<file path="src/rtl/stream_arbiter_if.sv">
// Handshake bundle for stream_arbiter: NR requester channels on the A side,
// one registered output stream on the B side.
interface stream_arbiter_if #(
  parameter int WD = 4,
  parameter int NR = 4,
  parameter int WS = 2
);
  logic [NR-1:0]    iValid_AS;
  logic [NR-1:0]    oReady_AS;
  logic [NR*WD-1:0] iData_AS;
  logic [NR-1:0]    iLast_AS;
  logic             oValid_BS;
  logic             iReady_BS;
  logic [WD-1:0]    oData_BS;
  logic [WS-1:0]    oSel_BS;

  // Arbiter side.
  modport slave (
    input  iValid_AS, iData_AS, iLast_AS, iReady_BS,
    output oReady_AS, oValid_BS, oData_BS, oSel_BS
  );

  // Producer/consumer side.
  modport master (
    output iValid_AS, iData_AS, iLast_AS, iReady_BS,
    input  oReady_AS, oValid_BS, oData_BS, oSel_BS
  );
endinterface

</file>
<file path="src/rtl/stream_arbiter.sv">
// Round-robin arbiter feeding one registered valid/ready output stage from NR
// requesters; multi-beat bursts keep the grant until their last beat.
module stream_arbiter #(
  parameter int WD = 4,
  parameter int NR = 4,
  parameter int WS = 2
) (
  input  logic             iCLK,
  input  logic             iRST,
  stream_arbiter_if.slave  bus
);

  typedef enum logic {
    IDLE,
    LOCK
  } state_t;

  state_t        state_q, state_d;
  logic          vld_q, vld_d;
  logic [WD-1:0] dat_q, dat_d;
  logic [WS-1:0] sel_q, sel_d;
  logic [WS-1:0] ptr_q, ptr_d;
  logic [WS-1:0] own_q, own_d;

  logic          w_acc;
  logic          cand_found;
  logic [WS-1:0] cand_idx;
  logic [WS-1:0] gnt_idx;
  logic          gnt_en;
  logic          xfer;
  logic [NR-1:0] ready;
  int            idx;

  // Scan from the highest offset down so the lowest offset past ptr_q wins.
  always_comb begin
    cand_found = 1'b0;
    cand_idx   = '0;
    idx        = 0;
    for (int i = NR - 1; i >= 0; i--) begin
      idx = int'(ptr_q) + i;
      if (idx >= NR) idx = idx - NR;
      if (bus.iValid_AS[idx]) begin
        cand_found = 1'b1;
        cand_idx   = WS'(idx);
      end
    end
  end

  // NOTE: every signal gets a default at the top of the block, so no path
  // leaves one unassigned and no latch is inferred.
  always_comb begin
    state_d = state_q;
    vld_d   = vld_q;
    dat_d   = dat_q;
    sel_d   = sel_q;
    ptr_d   = ptr_q;
    own_d   = own_q;

    w_acc   = !vld_q || bus.iReady_BS;
    gnt_idx = (state_q == LOCK) ? own_q : cand_idx;
    // A locked owner keeps its ready even while it is not valid.
    gnt_en  = iRST && w_acc && ((state_q == LOCK) || cand_found);
    ready   = '0;
    if (gnt_en) ready[gnt_idx] = 1'b1;
    xfer    = gnt_en && bus.iValid_AS[gnt_idx];

    if (xfer) begin
      vld_d = 1'b1;
      dat_d = bus.iData_AS[int'(gnt_idx)*WD +: WD];
      sel_d = gnt_idx;
      if (bus.iLast_AS[gnt_idx]) begin
        ptr_d   = (gnt_idx == WS'(NR - 1)) ? '0 : gnt_idx + WS'(1);
        state_d = IDLE;
      end else begin
        own_d   = gnt_idx;
        state_d = LOCK;
      end
    end else if (w_acc) begin
      vld_d = 1'b0;
    end
  end

  // NOTE: sequential state uses non-blocking assignments only, so every flop
  // samples the pre-edge value of every other flop.
  always_ff @(posedge iCLK or negedge iRST) begin
    if (!iRST) begin
      state_q <= IDLE;
      vld_q   <= 1'b0;
      dat_q   <= '0;
      sel_q   <= '0;
      ptr_q   <= '0;
      own_q   <= '0;
    end else begin
      state_q <= state_d;
      vld_q   <= vld_d;
      dat_q   <= dat_d;
      sel_q   <= sel_d;
      ptr_q   <= ptr_d;
      own_q   <= own_d;
    end
  end

  assign bus.oReady_AS = ready;
  assign bus.oValid_BS = vld_q;
  assign bus.oData_BS  = dat_q;
  assign bus.oSel_BS   = sel_q;

endmodule

</file>
<file path="src/flat_wrapper.sv">
// flat-port wrapper written by rule: the top's interface ports become plain ports
module stream_arbiter_flat 
#(
  parameter int WD = 4,
  parameter int NR = 4,
  parameter int WS = 2
)
  (iCLK, iRST, bus_iValid_AS, bus_iData_AS, bus_iLast_AS, bus_iReady_BS, bus_oReady_AS, bus_oValid_BS, bus_oData_BS, bus_oSel_BS);
  stream_arbiter_if #(.WD(WD), .NR(NR), .WS(WS)) bus_i ();
  input  logic iCLK;
  input  logic iRST;
  input wire logic [$bits(bus_i.iValid_AS)-1:0] bus_iValid_AS;
  input wire logic [$bits(bus_i.iData_AS)-1:0] bus_iData_AS;
  input wire logic [$bits(bus_i.iLast_AS)-1:0] bus_iLast_AS;
  input wire logic [$bits(bus_i.iReady_BS)-1:0] bus_iReady_BS;
  output wire logic [$bits(bus_i.oReady_AS)-1:0] bus_oReady_AS;
  output wire logic [$bits(bus_i.oValid_BS)-1:0] bus_oValid_BS;
  output wire logic [$bits(bus_i.oData_BS)-1:0] bus_oData_BS;
  output wire logic [$bits(bus_i.oSel_BS)-1:0] bus_oSel_BS;
  assign bus_i.iValid_AS = bus_iValid_AS;
  assign bus_i.iData_AS = bus_iData_AS;
  assign bus_i.iLast_AS = bus_iLast_AS;
  assign bus_i.iReady_BS = bus_iReady_BS;
  assign bus_oReady_AS = bus_i.oReady_AS;
  assign bus_oValid_BS = bus_i.oValid_BS;
  assign bus_oData_BS = bus_i.oData_BS;
  assign bus_oSel_BS = bus_i.oSel_BS;
  stream_arbiter #(.WD(WD), .NR(NR), .WS(WS)) u_core (.iCLK(iCLK), .iRST(iRST), .bus(bus_i));
endmodule
</file>
<file path="config.mk">
export PLATFORM = ihp-sg13g2
export DESIGN_NAME = stream_arbiter_flat
export DESIGN_NICKNAME = d
export VERILOG_FILES = /design/src/rtl/stream_arbiter_if.sv /design/src/rtl/stream_arbiter.sv /design/src/flat_wrapper.sv
export SDC_FILE = /design/constraint.sdc
export NUM_CORES = 1
export LEC_CHECK = 0
export ABC_CLOCK_PERIOD_IN_PS = 1900
export BUFFER_PORTS_ARGS = -buffer_cell sg13g2_buf_2
export CAP_MARGIN = 0
export CORE_AREA = 20 20 83 86
export DETAILED_ROUTE_END_ITERATION = 6
export DIE_AREA = 0 0 103 106
export GPL_TIMING_DRIVEN = 0
export HOLD_SLACK_MARGIN = 0.02
export PLACE_DENSITY = 0.75
export SYNTH_ARGS = -nofsm -noshare
export SYNTH_HDL_FRONTEND = slang
export SYNTH_SLANG_ARGS = --single-unit
</file>
<file path="constraint.sdc">
create_clock -name iCLK -period 1.9 [get_ports iCLK]
set_input_delay 0.095 -clock iCLK [delete_from_list [all_inputs] [get_ports iCLK]]
set_output_delay 0.095 -clock iCLK [all_outputs]
set_load 0.05 [all_outputs]
</file>
==> results by group, run 1 <==
Outcome
  • Outcome: finished, final reports clean

Min path
  • Min-delay worst type: in -> reg

Clock network
  • Reg clk slew, reported paths: 0.06 ns
  • # hold bufs at CTS: 0
  • TritonCTS Buffers: 3
  • Post_cts resized: 0
  • Clock Path Buffers: 2
  • Clk Latency, worst-skew pair: between 0.15 and 0.2 ns
  • CTS H-tree depth: 1
  • CTS Root Cell: buf_2
  • Setup bufs post-CTS: 0
  • CTS tree: built
  • CTS sink count: 12

Yosys
  • Post-synth top area cell: dfrbpq_1
  • Top post-synthesis cells by area: dfrbpq_1, mux4_1, mux2_1
  • Post-Synthesis Cells: 84
  • #FFs+latches synth: 12
  • Yosys cell types: 22
  • Mean area per synthesized cell: around 18 sq um
  • Register area share after synthesis: 39.2%
  • Synth top area share: between 30% and 40%
  • Synth Cell Area: 1500 sq um
  • Yosys Warn Count: 1
  • Syn Nets: about 110

Timing
  • Final Hold Fails: 0
  • Final setup vio count: 0
  • Fin crit share: 85.2%
  • Fmax: 618 MHz
  • Fin crit period: about 1.6 ns
  • Setup TNS: 0 ns
  • Worst slew pin tran: 0.270 ns
  • RSZ-0062 raised after global routing: false
  • Slew margin rel.: about nine tenths
  • Final Skew: between 0.003 and 0.004 ns
  • Pins over their slew limit: 0
  • Pins over their fanout limit: 0

Detailed routing
  • Iter 0 DRT Violations: 32
  • DRT Pass-1 Iters: 4
  • Metal3 WL post-DR: roughly 1.2 mm
  • Avg WL per Cell: around 26 um
  • Final wirelength: between 3 and 4 mm
  • DR top layer: Metal4
  • DRC Markers: 0
  • Via count: a little over 700
  • ANT nets after route: 0
  • Number of vias per cell: between 5 and 6
  • Metal4 Routed Length: between 50 and 60 um
  • Wl on Metal2: approximately 2.1 mm

Setup path
  • Flop2flop setup slack: 0.37 ns
  • Crit path max fanout: 8
  • Critical-path top delay cell: buf_1
  • CP Data Arrival Time: between 1.5 and 2 ns
  • Required time worst endpoint: between 1.5 and 2 ns
  • Crit end category: output pin
  • Setup Crit Path Kind: reg -> out
  • Max stage delay on crit path: ~0.23 ns
  • Kind of start point of the critical path: register
  • Critical-path cell list: nor2b_1 -> nand4_1 -> nand3_1 -> buf_2 -> buf_2 -> buf_1 -> nand2b_1 -> nor2_1 -> buf_2
  • CP dominant cell by count: buf_2

Global route
  • First-pass GRT wire length: between 4 and 5 mm
  • Vias in the first global route: about 730
  • Pin count of the biggest net entering global routing: 9
  • Initial antenna violation count: 0
  • GRT Total Usage: 4.26%
  • Gr ovfl total: 0

Final layout
  • Commonest non-fill, non-tap cells in the layout: buf_2, dfrbpq_1, mux2_1
  • Synthesis-to-layout area growth: 26.1%
  • Nets@finish: ~160
  • Commonest non-fill, non-tap cell in the layout: buf_2
  • Non-Filler Instances: ~130
  • Fraction of layout cells with a size suffix above 1: a little over a third
  • Ant. Diodes: 0

Power and ir drop
  • VDD IR max: ~3.9 mV
  • LEAKAGE: 127 nW
  • Pwr Density: 782 nW/um^2

Placement
  • GP Congestion: roughly 0.52
  • Dpl cells: approximately 130
  • DP Wirelength: roughly 2.8 mm
  • I/O Buffers: 37

Floorplan
  • Die ar.: roughly 11,000 sq um
  • Standard-cell rows: 16
  • Core area: about 3800 sq um
  • # Taps: 0
  • Starting Density: roughly 40%
  • I/O pin cnt: 38
  • Die Wd: approximately 100 um
  • Die H: 106 um

Run
  • Max-cap violations: 0
worst paths after layout:
path	cells after the start	from	endpoint
max	9	u_core.ptr_q[1]	bus_oReady_AS[1]
min	3	bus_iReady_BS	u_core.bus.oValid_BS
max reg2reg	8	u_core.ptr_q[1]	u_core.bus.oData_BS[2]
min reg2reg	1	u_core.bus.oSel_BS[0]	u_core.bus.oSel_BS[0]
max in group asynchronous	2	iRST	u_core.bus.oData_BS[2]
min in group asynchronous	2	iRST	u_core.state_q
cell type report:
class	count	area, sq um
buffer	4	41.7
multi-input combinational	65	853
clock buffer	3	27.2
fill	232	1880
timing repair buffer	41	365
inverter	3	16.3
sequential	12	588
cells in the mapped netlist:
cell,number
a21o_1,2
a221oi_1,1
buf_4,1
buf_2,3
o21ai_1,2
nor2_1,9
nor2b_1,6
mux4_1,6
nand2b_1,7
a22oi_1,1
nand3_1,3
inv_1,3
nand4_1,2
and2_1,2
nor3_1,1
nand2_1,8
dfrbpq_1,12
xor2_1,1
a21oi_1,1
or2_1,2
a21oi_2,1
mux2_1,10
registers in the layout, indices dropped and copies added (netlist names):
name / flops
u_core.bus.oData_BS: 4
u_core.ptr_q: 2
u_core.own_q: 2
u_core.state_q: 1
u_core.bus.oValid_BS: 1
u_core.bus.oSel_BS: 2
per-layer routing:
layer   vias to the layer above  global-route usage [%]
Metal1                      399                       -
Metal2                      302                    12.9
Metal3                       12                    5.33
Metal4                        0                       0
Metal5                        -                       0
stage by stage:
step / power (mW) / util, % / area (sq um) / hold WS [ns] / setup slack [ns]
floorplan: 1.21 / - / 1500 / 0.192 / 0.651
global placement: 1.37 / 48.6 / 1830 / 0.297 / 0.516
detailed placement: 1.41 / 49.4 / 1860 / 0.305 / 0.386
CTS: 1.49 / 50.1 / 1890 / 0.126 / 0.272
global route: 1.56 / 50.1 / 1890 / 0.133 / 0.145
finish: 1.48 / 50.1 / 1890 / 0.132 / 0.282
kinds of logic after synthesis:
family / count (synthesis) / share of synthesized area, %
DFF: 12 / 39.2
muxes: 16 / 27.4
xor gates and xnor gates: 1 / 0.969
AOI/OAI and AO/OA: 8 / 6.17
and+or+nand+nor: 40 / 22.4
buffers and inverters: 7 / 3.87
worst max-delay path, delay by kind of cell, from the launching register on:
family / cells / cell delay (ns)
simple gates: 5 / 0.54
buf+inv: 4 / 0.61
flops: 1 / 0.22
where the power goes:
| part | switching [mW] | internal, mW | total (mW) |
|---|---|---|---|
| Clock | 0.0470 | 0.0316 | 0.0787 |
| Combinational | 0.420 | 0.422 | 0.842 |
| Sequential | 0.0496 | 0.508 | 0.558 |
Note: power is estimated with default switching activity, not from simulation.
==> inputs of run 2 (changes only) <==
--- a/config.mk
+++ b/config.mk
@@ -5,10 +5,12 @@
 export SDC_FILE = /design/constraint.sdc
 export NUM_CORES = 1
 export LEC_CHECK = 0
+export ABC_AREA = 0
 export ABC_CLOCK_PERIOD_IN_PS = 1900
 export BUFFER_PORTS_ARGS = -buffer_cell sg13g2_buf_2
 export CAP_MARGIN = 0
 export CORE_AREA = 20 20 83 86
+export CTS_BUF_LIST = sg13g2_buf_8 sg13g2_buf_16
 export DETAILED_ROUTE_END_ITERATION = 6
 export DIE_AREA = 0 0 103 106
 export GPL_TIMING_DRIVEN = 0
==> run 2 against run 1 <==
Effect of this change: final cell count unchanged; sequential cell count unchanged; critical path type unchanged; clock skew down 0.0030 ns; highest routed layer unchanged.
==> results by group, run 2 (synthesis gave the netlist of run 1 again) <==
Final layout
  • Non-Filler Instances: 128 (unchanged)
  • Synthesis-to-layout area growth: 29.1%
  • Fin util: 51.2% (+1.2 points)
  • Max reg flops: 4 (unchanged)
  • Fraction of layout cells with a size suffix above 1: 35.2% (unchanged)
  • Commonest non-fill, non-tap cells in the layout: buf_2, dfrbpq_1, mux2_1
  • Post-route cell area: 1930 sq um (+2.3%)
  • Ant. Diodes: 0 (unchanged)
  • Commonest non-fill, non-tap cell in the layout: buf_2
  • Nets@finish: 157 (unchanged)

Detailed routing
  • ANT nets after route: 0 (unchanged)
  • DRC Markers: 0 (unchanged)
  • Via count: 708 (-0.70%)
  • Iter 0 DRT Violations: 33 (+3.1%)
  • DRT Pass-1 Iters: 4 (unchanged)
  • Avg WL per Cell: 25.9 um (+0.76%)
  • Number of vias per cell: 5.53 (-0.70%)
  • Final wirelength: 3.32 mm (+0.76%)

Placement
  • Placed Area: 1860 sq um (unchanged)
  • DP Wirelength: 2.80 mm (unchanged)
  • GP Congestion: 0.525 (unchanged)
  • I/O Buffers: 37 (unchanged)
  • Dpl cells: 125 (unchanged)

Timing
  • Setup TNS: 0 ns (unchanged)
  • Fin crit share: 82.5% (-2.7 points)
  • Fmax: 638 MHz (+3.2%)
  • Pins over their fanout limit: 0 (unchanged)
  • RSZ-0062 raised after global routing: false
  • Final setup vio count: 0 (unchanged)
  • Final Hold Fails: 0 (unchanged)
  • Fin crit period: 1.57 ns (-0.0506 ns)
  • Hold WS: 0.180 ns (+0.0481 ns)
  • Slew margin rel.: 89.5% (+0.25 points)
  • Final Skew: 0.000445 ns (-0.00298 ns)
  • Pins over their slew limit: 0 (unchanged)
  • Worst slew pin tran: 0.263 ns (-0.00629 ns)

Floorplan
  • Die Wd: 103 um (unchanged)
  • Starting Density: 39.7% (unchanged)
  • Die H: 106 um (unchanged)
  • Standard-cell rows: 16 (unchanged)
  • Core area: 3770 sq um (unchanged)
  • Die ar.: 10,900 sq um (unchanged)
  • # Taps: 0 (unchanged)
  • I/O pin cnt: 38 (unchanged)

Setup path
  • CP dominant cell by count: buf_2
  • R2r startpoint: u_core.ptr_q[1]
  • CP Data Arrival Time: 1.47 ns (-0.05 ns)
  • Max stage delay on crit path: 0.23 ns (about the same)
  • Critical-path cell list: nor2b_1 -> nand4_1 -> nand3_1 -> buf_2 -> buf_2 -> buf_1 -> nand2b_1 -> nor2_1 -> buf_2
  • Kind of start point of the critical path: register
  • Crit end category: output pin
  • Setup Crit Path Kind: reg -> out
  • Reg2reg end: u_core.bus.oData_BS[2]
  • Crit path max fanout: 8 (unchanged)
  • Worst r2r path cells: 8 (unchanged)
  • Required time worst endpoint: 1.80 ns (about the same)
  • Critical-path top delay cell: buf_1
  • Flop2flop setup slack: 0.37 ns (about the same)

Clock network
  • Clk Latency, worst-skew pair: 0.12 ns (-0.04 ns)
  • Setup bufs post-CTS: 0 (unchanged)
  • CTS tree: built
  • Reg clk slew, reported paths: 0.03 ns (-0.03 ns)
  • # hold bufs at CTS: 0 (unchanged)
  • CTS H-tree depth: 1 (unchanged)
  • Post_cts resized: 0 (unchanged)
  • CTS sink count: 12 (unchanged)
  • CTS Root Cell: buf_8
  • Clock Path Buffers: 2 (unchanged)
  • TritonCTS Buffers: 3 (unchanged)

Power and ir drop
  • Cell Int Power: 1.05 mW (+9.2%)
  • VDD IR max: 4.58 mV (+18%)
  • Register share of total power: 35.7% (-2.0 points)
  • LEAKAGE: 126 nW (-0.35%)
  • Comb pwr share: 53.4% (-3.5 points)
  • Pwr Density: 814 nW/um^2 (+4.1%)
  • Net Sw Frac: 33.3% (-1.6 points)
  • Clk pwr share: 10.9% (+5.6 points)
  • Switching pwr: 0.525 mW (+1.7%)

Global route
  • Pin count of the biggest net entering global routing: 9 (unchanged)
  • GRT Total Usage: 4.30% (+0.039 points)
  • Initial antenna violation count: 0 (unchanged)
  • Gr ovfl total: 0 (unchanged)
  • Vias in the first global route: 731 (-0.14%)
  • First-pass GRT wire length: 4.98 mm (+0.59%)

Run
  • Max-cap violations: 0 (unchanged)

Min path
  • Hold_sp: bus_iReady_BS
  • Min-delay worst type: in -> reg
  • Hold path depth: 3 (unchanged)
  • Hold Path End: u_core.bus.oValid_BS

Outcome
  • Outcome: finished, final reports clean
-- run 2: cell types whose count changed in the layout (fill, tap and decap cells not counted) --
cell / before / now
buf_8: 0 / 3
buf_2: 43 / 40
-- run 2: how the worst max path moves through the flow --
| stage | start | slack [ns] | cells after the start | end |
|---|---|---|---|---|
| 4_1_cts | u_core.ptr_q[1] | 0.33 | 9 | bus_oReady_AS[3] |
| 3_5_place_dp | u_core.ptr_q[1] | 0.39 | 8 | u_core.bus.oData_BS[2] |
| 2_1_floorplan | u_core.ptr_q[1] | 0.65 | 9 | u_core.bus.oData_BS[0] |
| 6_report | u_core.ptr_q[1] | 0.33 | 9 | bus_oReady_AS[1] |
| 3_3_place_gp | u_core.ptr_q[1] | 0.52 | 9 | u_core.bus.oData_BS[0] |
| 5_1_grt | u_core.ptr_q[1] | 0.21 | 9 | bus_oReady_AS[3] |
-- run 2: critical path, delay by kind of cell, from the launching register on --
family        cells  cell delay, ns
flops             1            0.21
buf+inv           4            0.61
simple gates      5            0.54
-- run 2: per-layer routing --
layer	GRT usage [%]	wire (um)	vias up	share of wire, %
Metal5	0	0	-	0
Metal4	0	7	0	0.21
Metal3	5.33	1150	4	35
Metal2	13.1	2160	304	65
Metal1	-	-	400	-
-- run 2: final cells by class --
cell class	instances	area [sq um]
clock buffers	3	70.8
repair buffers	41	365
plain buffers	4	41.7
multi-input cells	65	853
flip-flops and latches	12	588
inverters	3	16.3
fillers	224	1840
-- run 2: through the flow --
step / setup WS (ns) / power [mW]
6_report: 0.332 / 1.57
5_1_grt: 0.209 / 1.66
4_1_cts: 0.326 / 1.58
3_5_place_dp: 0.386 / 1.41
3_3_place_gp: 0.516 / 1.37
2_1_floorplan: 0.651 / 1.21
-- run 2: power groups by stage --
| stage | Sequential (mW) | Clock (mW) | Combinational (mW) |
|---|---|---|---|
| 6_report | 0.561 | 0.172 | 0.841 |
| 5_1_grt | 0.576 | 0.185 | 0.896 |
| 4_1_cts | 0.563 | 0.174 | 0.846 |
| 3_5_place_dp | 0.566 | 0 | 0.844 |
| 3_3_place_gp | 0.562 | 0 | 0.811 |
| 2_1_floorplan | 0.664 | 0 | 0.547 |
